[src/rtl/timer_pkg.sv]
// Shared types and command codes for the timer peripheral controller.
package timer_pkg;

  typedef enum logic [1:0] {
    IDLE = 2'd0,
    ARM  = 2'd1,
    RUN  = 2'd2
  } state_t;

  localparam logic [2:0] TIM_ENABLE   = 3'b000;
  localparam logic [2:0] TIM_PSC_I    = 3'b001;
  localparam logic [2:0] TIM_ARR_I    = 3'b010;
  localparam logic [2:0] TIM_CLR_FLAG = 3'b011;
  localparam logic [2:0] TIM_PSC_REG  = 3'b100;
  localparam logic [2:0] TIM_ARR_REG  = 3'b101;
  localparam logic [2:0] TIM_READ_CNT = 3'b110;
  localparam logic [2:0] TIM_DISABLE  = 3'b111;

  localparam logic [6:0] TIM_OPCODE = 7'b0100101;

endpackage

[src/rtl/timer_if.sv]
// Command bus from the control unit into the timer controller.
interface timer_if;
  logic        cmd_valid;
  logic        cmd_ready;
  logic [2:0]  cmd_op;
  logic [31:0] cmd_data;

  modport master (output cmd_valid, output cmd_op, output cmd_data, input cmd_ready);
  modport slave  (input cmd_valid, input cmd_op, input cmd_data, output cmd_ready);
endinterface

[src/rtl/timer_prescaler.sv]
// Prescaler: counts 0..psc_act and emits one tick per wrap; active value reloads on clr/load.
module timer_prescaler #(
  parameter int PSC_W = 16
) (
  input  logic             clk,
  input  logic             reset_n,
  input  logic             en,
  input  logic             clr,
  input  logic             load,
  input  logic [PSC_W-1:0] load_val,
  output logic             tick
);

  logic [PSC_W-1:0] psc_cnt;
  logic [PSC_W-1:0] psc_act;

  assign tick = en && (psc_cnt == psc_act);

  always_ff @(posedge clk or negedge reset_n) begin
    if (!reset_n) begin
      psc_cnt <= '0;
      psc_act <= '0;
    end else if (clr) begin
      psc_cnt <= '0;
      psc_act <= load_val;
    end else if (en) begin
      psc_cnt <= tick ? '0 : psc_cnt + 1'b1;
      if (load) psc_act <= load_val;
    end
  end

endmodule

[src/rtl/timer_ctrl.sv]
// Timer controller: command decode, IDLE/ARM/RUN sequencing, main counter with
// preloaded PSC/ARR shadows, sticky update flag, interrupt pulse and counter read-back.
module timer_ctrl
  import timer_pkg::*;
#(
  parameter int CNT_W = 32,
  parameter int PSC_W = 16
) (
  input  logic             clk,
  input  logic             reset_n,
  timer_if.slave           bus,
  output logic [CNT_W-1:0] cnt_o,
  output logic             running_o,
  output logic             uif_o,
  output logic             irq_o,
  output logic [31:0]      rdata_o,
  output logic             rvalid_o
);

  state_t           state_q, state_d;
  logic [PSC_W-1:0] psc_shadow;
  logic [CNT_W-1:0] arr_shadow, arr_act, cnt;
  logic             cmd_fire, tick, evt;

  assign bus.cmd_ready = (state_q != ARM);
  assign cmd_fire      = bus.cmd_valid && bus.cmd_ready;
  assign running_o     = (state_q == ARM) || (state_q == RUN);
  assign cnt_o         = cnt;

  // ARR of zero parks the counter at 0 and never produces an update event
  assign evt = tick && (arr_act != '0) && (cnt == arr_act);

  always_ff @(posedge clk or negedge reset_n) begin
    if (!reset_n) state_q <= IDLE;
    else          state_q <= state_d;
  end

  always_comb begin
    state_d = state_q;
    unique case (state_q)
      IDLE:    if (cmd_fire && bus.cmd_op == TIM_ENABLE)  state_d = ARM;
      ARM:     state_d = RUN;
      RUN:     if (cmd_fire && bus.cmd_op == TIM_DISABLE) state_d = IDLE;
      default: state_d = IDLE;
    endcase
  end

  timer_prescaler #(.PSC_W(PSC_W)) u_psc (
    .clk      (clk),
    .reset_n  (reset_n),
    .en       (state_q == RUN),
    .clr      (state_q == ARM),
    .load     (evt),
    .load_val (psc_shadow),
    .tick     (tick)
  );

  always_ff @(posedge clk or negedge reset_n) begin
    if (!reset_n) begin
      psc_shadow <= '0;
      arr_shadow <= '0;
      arr_act    <= '0;
      cnt        <= '0;
      uif_o      <= 1'b0;
      irq_o      <= 1'b0;
      rdata_o    <= '0;
      rvalid_o   <= 1'b0;
    end else begin
      // Active registers sample the shadows before this cycle's writes land
      if (cmd_fire && (bus.cmd_op == TIM_PSC_I || bus.cmd_op == TIM_PSC_REG))
        psc_shadow <= bus.cmd_data[PSC_W-1:0];
      if (cmd_fire && (bus.cmd_op == TIM_ARR_I || bus.cmd_op == TIM_ARR_REG))
        arr_shadow <= bus.cmd_data[CNT_W-1:0];

      if (state_q == ARM) begin
        cnt     <= '0;
        arr_act <= arr_shadow;
      end else begin
        if (tick) cnt <= (cnt == arr_act) ? '0 : cnt + 1'b1;
        if (evt)  arr_act <= arr_shadow;
      end

      if (evt)                                         uif_o <= 1'b1;
      else if (cmd_fire && bus.cmd_op == TIM_CLR_FLAG) uif_o <= 1'b0;
      irq_o <= evt;

      rvalid_o <= cmd_fire && (bus.cmd_op == TIM_READ_CNT);
      if (cmd_fire && bus.cmd_op == TIM_READ_CNT) rdata_o <= 32'(cnt);
    end
  end

endmodule

[src/flat_wrapper.sv]
// flat-port wrapper written by rule: the top's interface ports become plain ports
module timer_ctrl_flat import timer_pkg::*;
#(
  parameter int CNT_W = 32,
  parameter int PSC_W = 16
)
  (clk, reset_n, cnt_o, running_o, uif_o, irq_o, rdata_o, rvalid_o, bus_cmd_valid, bus_cmd_op, bus_cmd_data, bus_cmd_ready);
  timer_if bus_i ();
  input  logic clk;
  input  logic reset_n;
  output logic [CNT_W-1:0] cnt_o;
  output logic running_o;
  output logic uif_o;
  output logic irq_o;
  output logic [31:0] rdata_o;
  output logic rvalid_o;
  input wire logic [$bits(bus_i.cmd_valid)-1:0] bus_cmd_valid;
  input wire logic [$bits(bus_i.cmd_op)-1:0] bus_cmd_op;
  input wire logic [$bits(bus_i.cmd_data)-1:0] bus_cmd_data;
  output wire logic [$bits(bus_i.cmd_ready)-1:0] bus_cmd_ready;
  assign bus_i.cmd_valid = bus_cmd_valid;
  assign bus_i.cmd_op = bus_cmd_op;
  assign bus_i.cmd_data = bus_cmd_data;
  assign bus_cmd_ready = bus_i.cmd_ready;
  timer_ctrl #(.CNT_W(CNT_W), .PSC_W(PSC_W)) u_core (.clk(clk), .reset_n(reset_n), .bus(bus_i), .cnt_o(cnt_o), .running_o(running_o), .uif_o(uif_o), .irq_o(irq_o), .rdata_o(rdata_o), .rvalid_o(rvalid_o));
endmodule
[config.mk]
export PLATFORM = ihp-sg13g2
export DESIGN_NAME = timer_ctrl_flat
export DESIGN_NICKNAME = d
export VERILOG_FILES = /design/src/rtl/timer_pkg.sv /design/src/rtl/timer_if.sv /design/src/rtl/timer_prescaler.sv /design/src/rtl/timer_ctrl.sv /design/src/flat_wrapper.sv
export SDC_FILE = /design/constraint.sdc
export NUM_CORES = 1
export LEC_CHECK = 0
export ABC_AREA = 1
export ABC_CLOCK_PERIOD_IN_PS = 4700
export BUFFER_PORTS_ARGS = -buffer_cell sg13g2_buf_2
export CORE_MARGIN = 35
export CORE_UTILIZATION = 60
export DETAILED_ROUTE_END_ITERATION = 10
export GPL_TIMING_DRIVEN = 0
export HOLD_SLACK_MARGIN = 0.15
export PLACE_DENSITY = 0.91
export RECOVER_POWER = 25
export SLEW_MARGIN = 0
export SYNTH_ARGS = -nofsm -noshare
export SYNTH_HDL_FRONTEND = slang
export SYNTH_SLANG_ARGS = --single-unit
[constraint.sdc]
create_clock -name clk -period 4.7 [get_ports clk]
set_clock_uncertainty 0.2 [all_clocks]
set_input_delay 0.235 -clock clk [delete_from_list [all_inputs] [get_ports clk]]
set_output_delay 0.235 -clock clk [all_outputs]
set_load 0.02 [all_outputs]
==> flow_summary.json, run 1 <==
{
  "synth_nets": 897,
  "layout.nets": 1283,
  "globalplace.congestion": 0.539,
  "tightest_slew_ns": 0.369,
  "relSlewSlack": 0.853,
  "clkPwrFrac": 0.292,
  "drv_fanout": 1,
  "netlist_instances": 859,
  "rows": 41,
  "antenna_cells": 0,
  "total_leakage_power_nw": 462,
  "ys_seq_area_frac": 0.591,
  "numCtsBuffers": 49,
  "ir_worst_vdd_uv": 3080,
  "switching_share": 0.227,
  "period_minus_slack_ns": 3.60,
  "grt_remaining_overflow": 0,
  "drt-total-wl_um": 44900,
  "die_area_mm2": 0.0520,
  "syn_to_final_growth_pct": 38.1,
  "mostFrequentLayoutCell": "dfrbpq_1",
  "core_area_mm2": 0.0245,
  "power.total_mw": 5.31,
  "die_h_um": 228,
  "dp_cells": 1026,
  "cp_common_cell": "buf_1",
  "grt_usage": 0.112,
  "post-route-period-util": 0.765,
  "wl_metal2_um": 20900,
  "cts_tree": "built",
  "crit_path_cell_trace": "dlygate4sd3_1 > inv_1 > nor2_1 > nor4_1 > nand3_1 > nor3_2 > nand4_1 > nand2_1 > buf_1 > buf_1 > buf_1 > buf_1 > nand2_1 > o21ai_1 > dlygate4sd3_1",
  "holdWs_ns": 0.150,
  "routed-wl-metal3_um": 18300,
  "p_int_mw": 4.10,
  "critPathKind": "reg -> reg",
  "via_per_inst": 6.93,
  "outcome": "finished with violations",
  "ioPinCount": 107,
  "critPathMaxStageDelay_ns": 0.42,
  "yosys_warnings": 1,
  "cts_sinks": 181,
  "cp_slowest_cell": "dlygate4sd3_1",
  "first_iter_violations": 882,
  "dr.pass1.iters": 5,
  "switching_power_mw": 1.21,
  "clk_latency_ns": 0.38,
  "cap_violations": 0,
  "p_per_area_mw_per_mm2": 256,
  "drv_slew": 0,
  "antenna_left": 0,
  "antenna_found_initial": 0,
  "final_cell_mix": "dfrbpq_1, dlygate4sd3_1, inv_1, buf_2, nand2_1",
  "cp_max_fo": 8,
  "critPathArrivalTime_ns": 3.65,
  "cp-end-kind": "register",
  "tap_cells": 0,
  "layoutNonFillerInstCount": 1254,
  "min_path_type": "in -> async",
  "hpwlAfterDp_um": 26500,
  "synth_area_mm2": 0.0150,
  "setup-violations-final": 0,
  "drive_gt1_frac": 0.138,
  "htree_levels": 5,
  "drc_errors": 0,
  "grt_pass1_vias": 8277,
  "die_w_um": 228,
  "grt_setup_unrepaired": "false",
  "ctsRootBufferMaster": "buf_8",
  "cts_setup_buffers": 0,
  "io_buffers": 106,
  "tns_ns": 0,
  "comb_power_share": 0.196,
  "clk_path_buf_depth": 3,
  "dr_total_vias": 8688,
  "start_kind": "register",
  "syn_avg_cell_area_um2": 17.5,
  "path_clk_slew_ns": 0.03,
  "synth_cell_types": 31,
  "p_seq_frac": 0.513,
  "violations": "fanout limit",
  "final_hold_viol_count": 0,
  "initial_core_util": 0.613,
  "r2r_cells": 15,
  "wl_per_cell_um": 35.8,
  "routed.top_layer": "Metal5",
  "grt_max_degree": 17,
  "wl_metal4_um": 5490,
  "timing.fmax_mhz": 278,
  "required_ns": 4.75,
  "yosys_register_bits": 181,
  "grt_first_pass_wirelength_um": 65400
}
==> flip-flops by register name, summed over array words and instances, names as in the netlist <==
| register | flops |
|---|---|
| u_core.rdata_o | 32 |
| u_core.rvalid_o | 1 |
| u_core.psc_shadow | 16 |
| u_core.u_psc.psc_cnt | 16 |
| u_core.uif_o | 1 |
| u_core.state_q | 2 |
| u_core.irq_o | 1 |
| u_core.arr_shadow | 32 |
| u_core.cnt_o | 32 |
| u_core.u_psc.psc_act | 16 |
| u_core.arr_act | 32 |
==> power groups by stage <==
stage | registers, mW | clock network (mW) | logic, mW
floorplan | 2.69 | 0 | 0.402
global placement | 2.72 | 0 | 0.601
detailed placement | 2.72 | 0 | 0.637
CTS | 2.69 | 1.52 | 0.955
global route | 2.74 | 1.60 | 1.10
finish | 2.72 | 1.55 | 1.04
==> final timing paths <==
| path | start | end | slack [ns] |
|---|---|---|---|
| setup / recovery | u_core.u_psc.psc_act[8] | u_core.u_psc.psc_act[6] | 1.10 |
| setup reg to reg | u_core.u_psc.psc_act[8] | u_core.u_psc.psc_act[6] | 1.10 |
| hold reg to reg | u_core.arr_shadow[13] | u_core.arr_act[13] | 0.15 |
| max in group asynchronous | reset_n | u_core.rdata_o[5] | 3.27 |
| hold / removal | reset_n | u_core.rdata_o[6] | 0.15 |
| min in group clk | u_core.arr_shadow[13] | u_core.arr_act[13] | 0.15 |
==> cell families after synthesis <==
logic type,after synthesis,synth area share
buf+inv,156,0.0675
simple gates,302,0.170
flops,181,0.591
mux,35,0.0425
compound gates,153,0.0979
xor+xnor,32,0.0310
==> critical path: cells and delay by family, from the launching register on <==
kind,cells,cell delay (ns)
buffers and inverters,7,1.70
AO/OA/AOI/OAI,1,0.09
flip-flops,1,0.17
AND/OR/NAND/NOR,7,1.31
==> cell usage after synthesis <==
cell	instances	area [um^2]
and3_1	3	38.1
inv_1	115	626
a21oi_1	43	390
or2_1	2	18.1
nand3b_1	2	25.4
nor3_2	5	81.6
a22oi_1	12	130
mux2_1	34	617
nand3_1	20	181
o21ai_1	86	780
xnor2_1	31	450
dfrbpq_1	181	8870
nor2_2	3	32.7
xor2_1	1	14.5
nor2_1	86	624
nand2b_1	1	9.07
nand4_1	31	337
inv_2	3	21.8
a221oi_1	8	116
nor2b_1	2	18.1
nand2_1	102	740
nor4_1	12	131
mux2_2	1	20.0
buf_1	32	232
nor2b_2	1	12.7
buf_8	5	118
nand2_2	2	21.8
nor3_1	29	263
and2_1	1	9.07
a21o_1	4	50.8
buf_4	1	14.5
==> routing by layer <==
layer / vias up / GRT usage
Metal5: - / 0.000602
Metal4: 35 / 0.0195
Metal3: 729 / 0.159
Metal2: 4140 / 0.282
Metal1: 3784 / -
==> per-stage QoR <==
| step | instance area, um^2 | setup WS [ns] | util |
|---|---|---|---|
| floorplan | 15000 | 2.72 | - |
| global placement | 16000 | 1.95 | 0.652 |
| detailed placement | 16400 | 2.08 | 0.670 |
| CTS | 20700 | 1.52 | 0.846 |
| global route | 20700 | 1.04 | 0.846 |
| finish | 20700 | 1.10 | 0.846 |
==> area by class of cell <==
class / count / area, um^2
clock inverters: 11 / 59.9
repair buffers: 335 / 4140
plain buffers: 38 / 365
multi-input cells: 522 / 5110
fillers: 686 / 3780
inverters: 118 / 648
clock buffers: 49 / 1500
flip-flops and latches: 181 / 8870
==> what timing repair did <==
| item | CTS | global route |
|---|---|---|
| hold buffers | 168 | 0 |
| endpoints found under the hold margin | 129 | 0 |
| gates resized for setup | 0 | 0 |
No activity file was read; power rests on OpenSTA's default activity.
==> run 2, diff against run 1 <==
Settings changed: ABC_CLOCK_PERIOD_IN_PS 4700 to 2900, CORE_UTILIZATION 60 to 52, PLACE_DENSITY 0.91 to 0.84.
Clock period 4.7 ns to 2.9 ns, I/O delays scaled along.
==> flow_summary.json, run 2 (synthesis gave the netlist of run 1 again) <==
{
  "final_hold_viol_count": 0,
  "drv_fanout": 1,
  "cap_violations": 0,
  "ctsRootBufferMaster": "buf_8",
  "grt_first_pass_wirelength_um": 64000,
  "place_area_mm2": 0.0164,
  "drt-total-wl_um": 43100,
  "tns_ns": 0,
  "antenna_left": 0,
  "grt_remaining_overflow": 0,
  "cp-end-kind": "register",
  "ir_worst_vdd_uv": 7340,
  "ioPinCount": 107,
  "critPathArrivalTime_ns": 2.77,
  "min_path_type": "reg -> reg",
  "drive_gt1_frac": 0.0870,
  "io_buffers": 106,
  "critPathMaxStageDelay_ns": 0.37,
  "routed.top_layer": "Metal5",
  "required_ns": 2.96,
  "wl_per_cell_um": 33.5,
  "tap_cells": 0,
  "initial_core_util": 0.532,
  "die_area_mm2": 0.0575,
  "critPathKind": "reg -> reg",
  "mostFrequentLayoutCell": "dlygate4sd3_1",
  "hpwlAfterDp_um": 27200,
  "clk_latency_ns": 0.38,
  "antenna_cells": 0,
  "dr_total_vias": 8463,
  "period_minus_slack_ns": 2.71,
  "tightest_slew_ns": 0.363,
  "timing.fmax_mhz": 369,
  "die_h_um": 240,
  "grt_setup_unrepaired": "false",
  "violations": "fanout limit",
  "total_leakage_power_nw": 649,
  "outcome": "finished with violations",
  "grt_max_degree": 17,
  "clk_path_buf_depth": 3,
  "rows": 44,
  "cp_common_cell": "buf_1",
  "p_per_area_mw_per_mm2": 405,
  "drv_slew": 0,
  "htree_levels": 5,
  "start_kind": "register",
  "globalplace.congestion": 0.525,
  "post-route-period-util": 0.935,
  "design_area_mm2": 0.0211,
  "preCtsSetupSlack_ns": 0.171,
  "path_clk_slew_ns": 0.03,
  "numCtsBuffers": 49,
  "die_w_um": 240,
  "routed-wl-metal3_um": 17900,
  "relSlewSlack": 0.855,
  "wl_metal4_um": 4560,
  "final_cell_mix": "dlygate4sd3_1, dfrbpq_1, buf_1, inv_1, nand2_1",
  "setup-violations-final": 0,
  "cp_slowest_cell": "dlygate4sd3_1",
  "layout.nets": 1317,
  "grt_pass1_vias": 8215,
  "finalWorstSetupSlack_ns": 0.189,
  "fillers": 1080,
  "wl_metal2_um": 20600,
  "first_iter_violations": 618,
  "antenna_found_initial": 0,
  "cts_sinks": 181,
  "syn_to_final_growth_pct": 40.9,
  "cp_max_fo": 8,
  "dr.pass1.iters": 4,
  "drc_errors": 0,
  "crit_path_cell_trace": "dlygate4sd3_1 > inv_1 > a22oi_1 > nand4_1 > nor4_1 > nand4_1 > buf_4 > nand2_1 > buf_1 > buf_1 > buf_1 > buf_2 > mux2_1",
  "grt_usage": 0.0978,
  "core_area_mm2": 0.0282,
  "via_per_inst": 6.57,
  "cts_tree": "built"
}
-- run 2: cell count changes in the layout (fill, tap and decap cells not counted), sizes merged --
cell / previous run / this run
buf: 254 / 257
dlygate4sd3: 168 / 199
-- run 2: critical path: cells and delay by family (launching register included) --
| kind | cells | cell delay (ns) |
|---|---|---|
| AO/OA/AOI/OAI | 1 | 0.08 |
| AND/OR/NAND/NOR | 4 | 0.54 |
| multiplexers | 1 | 0.21 |
| flip-flops | 1 | 0.19 |
| buffers and inverters | 7 | 1.36 |
-- run 2: final timing paths --
check                                     endpoint  depth (start not counted)              start  slack (ns)
max reg2reg                u_core.u_psc.psc_act[1]                         13  u_core.arr_act[3]        0.19
max in group asynchronous        u_core.arr_act[6]                          7            reset_n        1.20
max                        u_core.u_psc.psc_act[1]                         13  u_core.arr_act[3]        0.19
min in group asynchronous       u_core.rdata_o[28]                          4            reset_n        0.55
min                              u_core.arr_act[2]                          1  u_core.arr_act[2]        0.14
min reg2reg                      u_core.arr_act[2]                          1  u_core.arr_act[2]        0.14
-- run 2: cell type report --
type                            count  area, um^2  area share
Clock inverter                     11        59.9     0.00283
Inverter                          118         648      0.0307
Clock buffer                       49        1500      0.0712
Buffer                             38         365      0.0173
Timing Repair Buffer              369        4570       0.216
Sequential cell                   181        8870       0.420
Multi-Input combinational cell    522        5110       0.242
-- run 2: report_power, final --
| part | internal (mW) | total, mW | switching, mW |
|---|---|---|---|
| combinational | 0.888 | 1.67 | 0.783 |
| clock | 1.65 | 2.49 | 0.845 |
| sequential | 4.12 | 4.39 | 0.276 |
-- run 2: what timing repair did --
action | in CTS | in global routing
gates resized for setup | 0 | 1
hold buffers | 199 | 0
hold endpoints to repair | 139 | 0
endpoints found under the setup margin | 0 | 22
setup buffers | 0 | 2
-- run 2: per-layer routing --
layer | vias to the layer above | GRT usage
Metal1 | 3873 | -
Metal2 | 3968 | 0.244
Metal3 | 607 | 0.145
Metal4 | 15 | 0.0134
Metal5 | - | 0
-- run 2: stage by stage --
step | util | std cells | total power, mW | hold slack (ns)
6_report | 0.749 | 1288 | 8.56 | 0.144
5_1_grt | 0.749 | 1288 | 8.79 | 0.154
4_1_cts | 0.753 | 1286 | 8.38 | 0.151
3_5_place_dp | 0.582 | 1027 | 5.45 | 0.0805
3_3_place_gp | 0.566 | 965 | 5.39 | 0.0746
2_1_floorplan | - | 859 | 5.01 | 0.0397
==> run 3, diff against run 2 <==
Settings changed: PLACE_DENSITY 0.84 to 0.78.
==> flow_summary.json, run 3 (synthesis gave the netlist of run 1 again) <==
{
  "ir_worst_vdd_uv": 6870,
  "min_path_type": "reg -> reg",
  "antenna_found_initial": 0,
  "numCtsBuffers": 49,
  "rows": 44,
  "hpwlAfterDp_um": 26900,
  "drv_fanout": 1,
  "ioPinCount": 107,
  "drc_errors": 0,
  "tns_ns": 0,
  "htree_levels": 5,
  "initial_core_util": 0.532,
  "grt_usage": 0.0914,
  "clk_latency_ns": 0.38,
  "globalplace.congestion": 0.518,
  "grt_setup_unrepaired": "false",
  "dr_total_vias": 7963,
  "setup-violations-final": 0,
  "fillers": 1135,
  "clk_path_buf_depth": 3,
  "cp_max_fo": 8,
  "tightest_slew_ns": 0.382,
  "p_per_area_mw_per_mm2": 401,
  "drv_slew": 0,
  "regArea_mm2": 0.00887,
  "io_buffers": 106,
  "die_w_um": 240,
  "cts_sinks": 181,
  "grt_remaining_overflow": 0,
  "first_iter_violations": 553,
  "outcome": "finished with violations",
  "timing.fmax_mhz": 362,
  "required_ns": 2.95,
  "dr.pass1.iters": 4,
  "antenna_cells": 0,
  "grt_pass1_vias": 8021,
  "start_kind": "register",
  "fin_util": 0.751,
  "critPathArrivalTime_ns": 2.81,
  "design_area_mm2": 0.0212,
  "place_area_mm2": 0.0164,
  "wl_per_cell_um": 31.0,
  "grt_first_pass_wirelength_um": 60300,
  "final_cell_mix": "dlygate4sd3_1, dfrbpq_1, buf_1, inv_1, nand2_1",
  "cp-end-kind": "register",
  "violations": "fanout limit",
  "layout.nets": 1320,
  "mostFrequentLayoutCell": "dlygate4sd3_1",
  "relSlewSlack": 0.847,
  "core_area_mm2": 0.0282,
  "dp_cells": 1026,
  "layoutNonFillerInstCount": 1291,
  "drive_gt1_frac": 0.0868,
  "grt_max_degree": 17,
  "multiInputGateArea_mm2": 0.00511,
  "die_h_um": 240,
  "r2r_cells": 15,
  "cap_violations": 0,
  "post-route-period-util": 0.952,
  "cts_tree": "built",
  "via_per_inst": 6.17,
  "die_area_mm2": 0.0575,
  "hold_depth": 2,
  "total_leakage_power_nw": 634,
  "power.total_mw": 8.48,
  "drt-total-wl_um": 40000,
  "critPathKind": "reg -> reg",
  "final_hold_viol_count": 0,
  "period_minus_slack_ns": 2.76,
  "antenna_left": 0,
  "ctsRootBufferMaster": "buf_8",
  "tap_cells": 0,
  "path_clk_slew_ns": 0.03,
  "syn_to_final_growth_pct": 41.2
}
run 3: changes by cell type in the layout (fill, tap and decap cells not counted):
cell,before,now
dlygate4sd3_1,199,202
run 3: final timing paths:
check | from | to | slack [ns]
setup / recovery | u_core.arr_act[9] | u_core.arr_act[3] | 0.14
hold / removal | u_core.u_psc.psc_cnt[3] | u_core.u_psc.psc_cnt[3] | 0.15
setup reg to reg | u_core.arr_act[9] | u_core.arr_act[3] | 0.14
hold reg to reg | u_core.u_psc.psc_cnt[3] | u_core.u_psc.psc_cnt[3] | 0.15
max in group asynchronous | reset_n | u_core.arr_shadow[28] | 1.36
min in group asynchronous | reset_n | u_core.u_psc.psc_act[12] | 0.42
run 3: through the flow:
step / hold WS [ns] / worst slack [ns]
2_1_floorplan: 0.0397 / 0.920
3_3_place_gp: 0.0766 / 0.189
3_5_place_dp: 0.0793 / 0.209
4_1_cts: 0.151 / 0.00869
5_1_grt: 0.164 / 0.0169
6_report: 0.147 / 0.141
run 3: metal layers:
layer   global-route usage  wire [um]  vias to the layer above
Metal1                   -          -                     3872
Metal2               0.231      20400                     3738
Metal3               0.142      17400                      349
Metal4             0.00215       2140                        4
Metal5                   0         20                        -
run 3: where the power goes:
group / switching, mW / internal [mW] / total, mW
logic: 0.715 / 0.908 / 1.62
registers: 0.261 / 4.12 / 4.38
clock network: 0.831 / 1.65 / 2.48
total: 1.81 / 6.67 / 8.48
run 3: final cells by class:
type | count | share of cell area
inverter | 118 | 0.0306
clock inverter | 11 | 0.00283
multi-input combinational | 522 | 0.242
sequential | 181 | 0.419
clock buffer | 49 | 0.0710
buffer | 38 | 0.0172
timing repair buffer | 372 | 0.218
run 3: worst max-delay path: stages (launching register included):
cell and delay, ns:
dfrbpq_1 0.20, dlygate4sd3_1 0.40, inv_1 0.05, nand4_1 0.10
nor4_1 0.21, nand4_1 0.17, nand4_1 0.10, buf_4 0.11
nand2_1 0.05, buf_1 0.12, buf_2 0.14, buf_1 0.12
buf_1 0.16, nand2_1 0.07, o21ai_1 0.05, dlygate4sd3_1 0.38
run 3: what timing repair did:
| item | 4_1_cts | 5_1_grt |
|---|---|---|
| endpoints found under the setup margin | 0 | 11 |
| hold buffers | 202 | 0 |
| setup buffers | 0 | 3 |
| gates resized for setup | 0 | 2 |
| hold endpoints to repair | 140 | 0 |
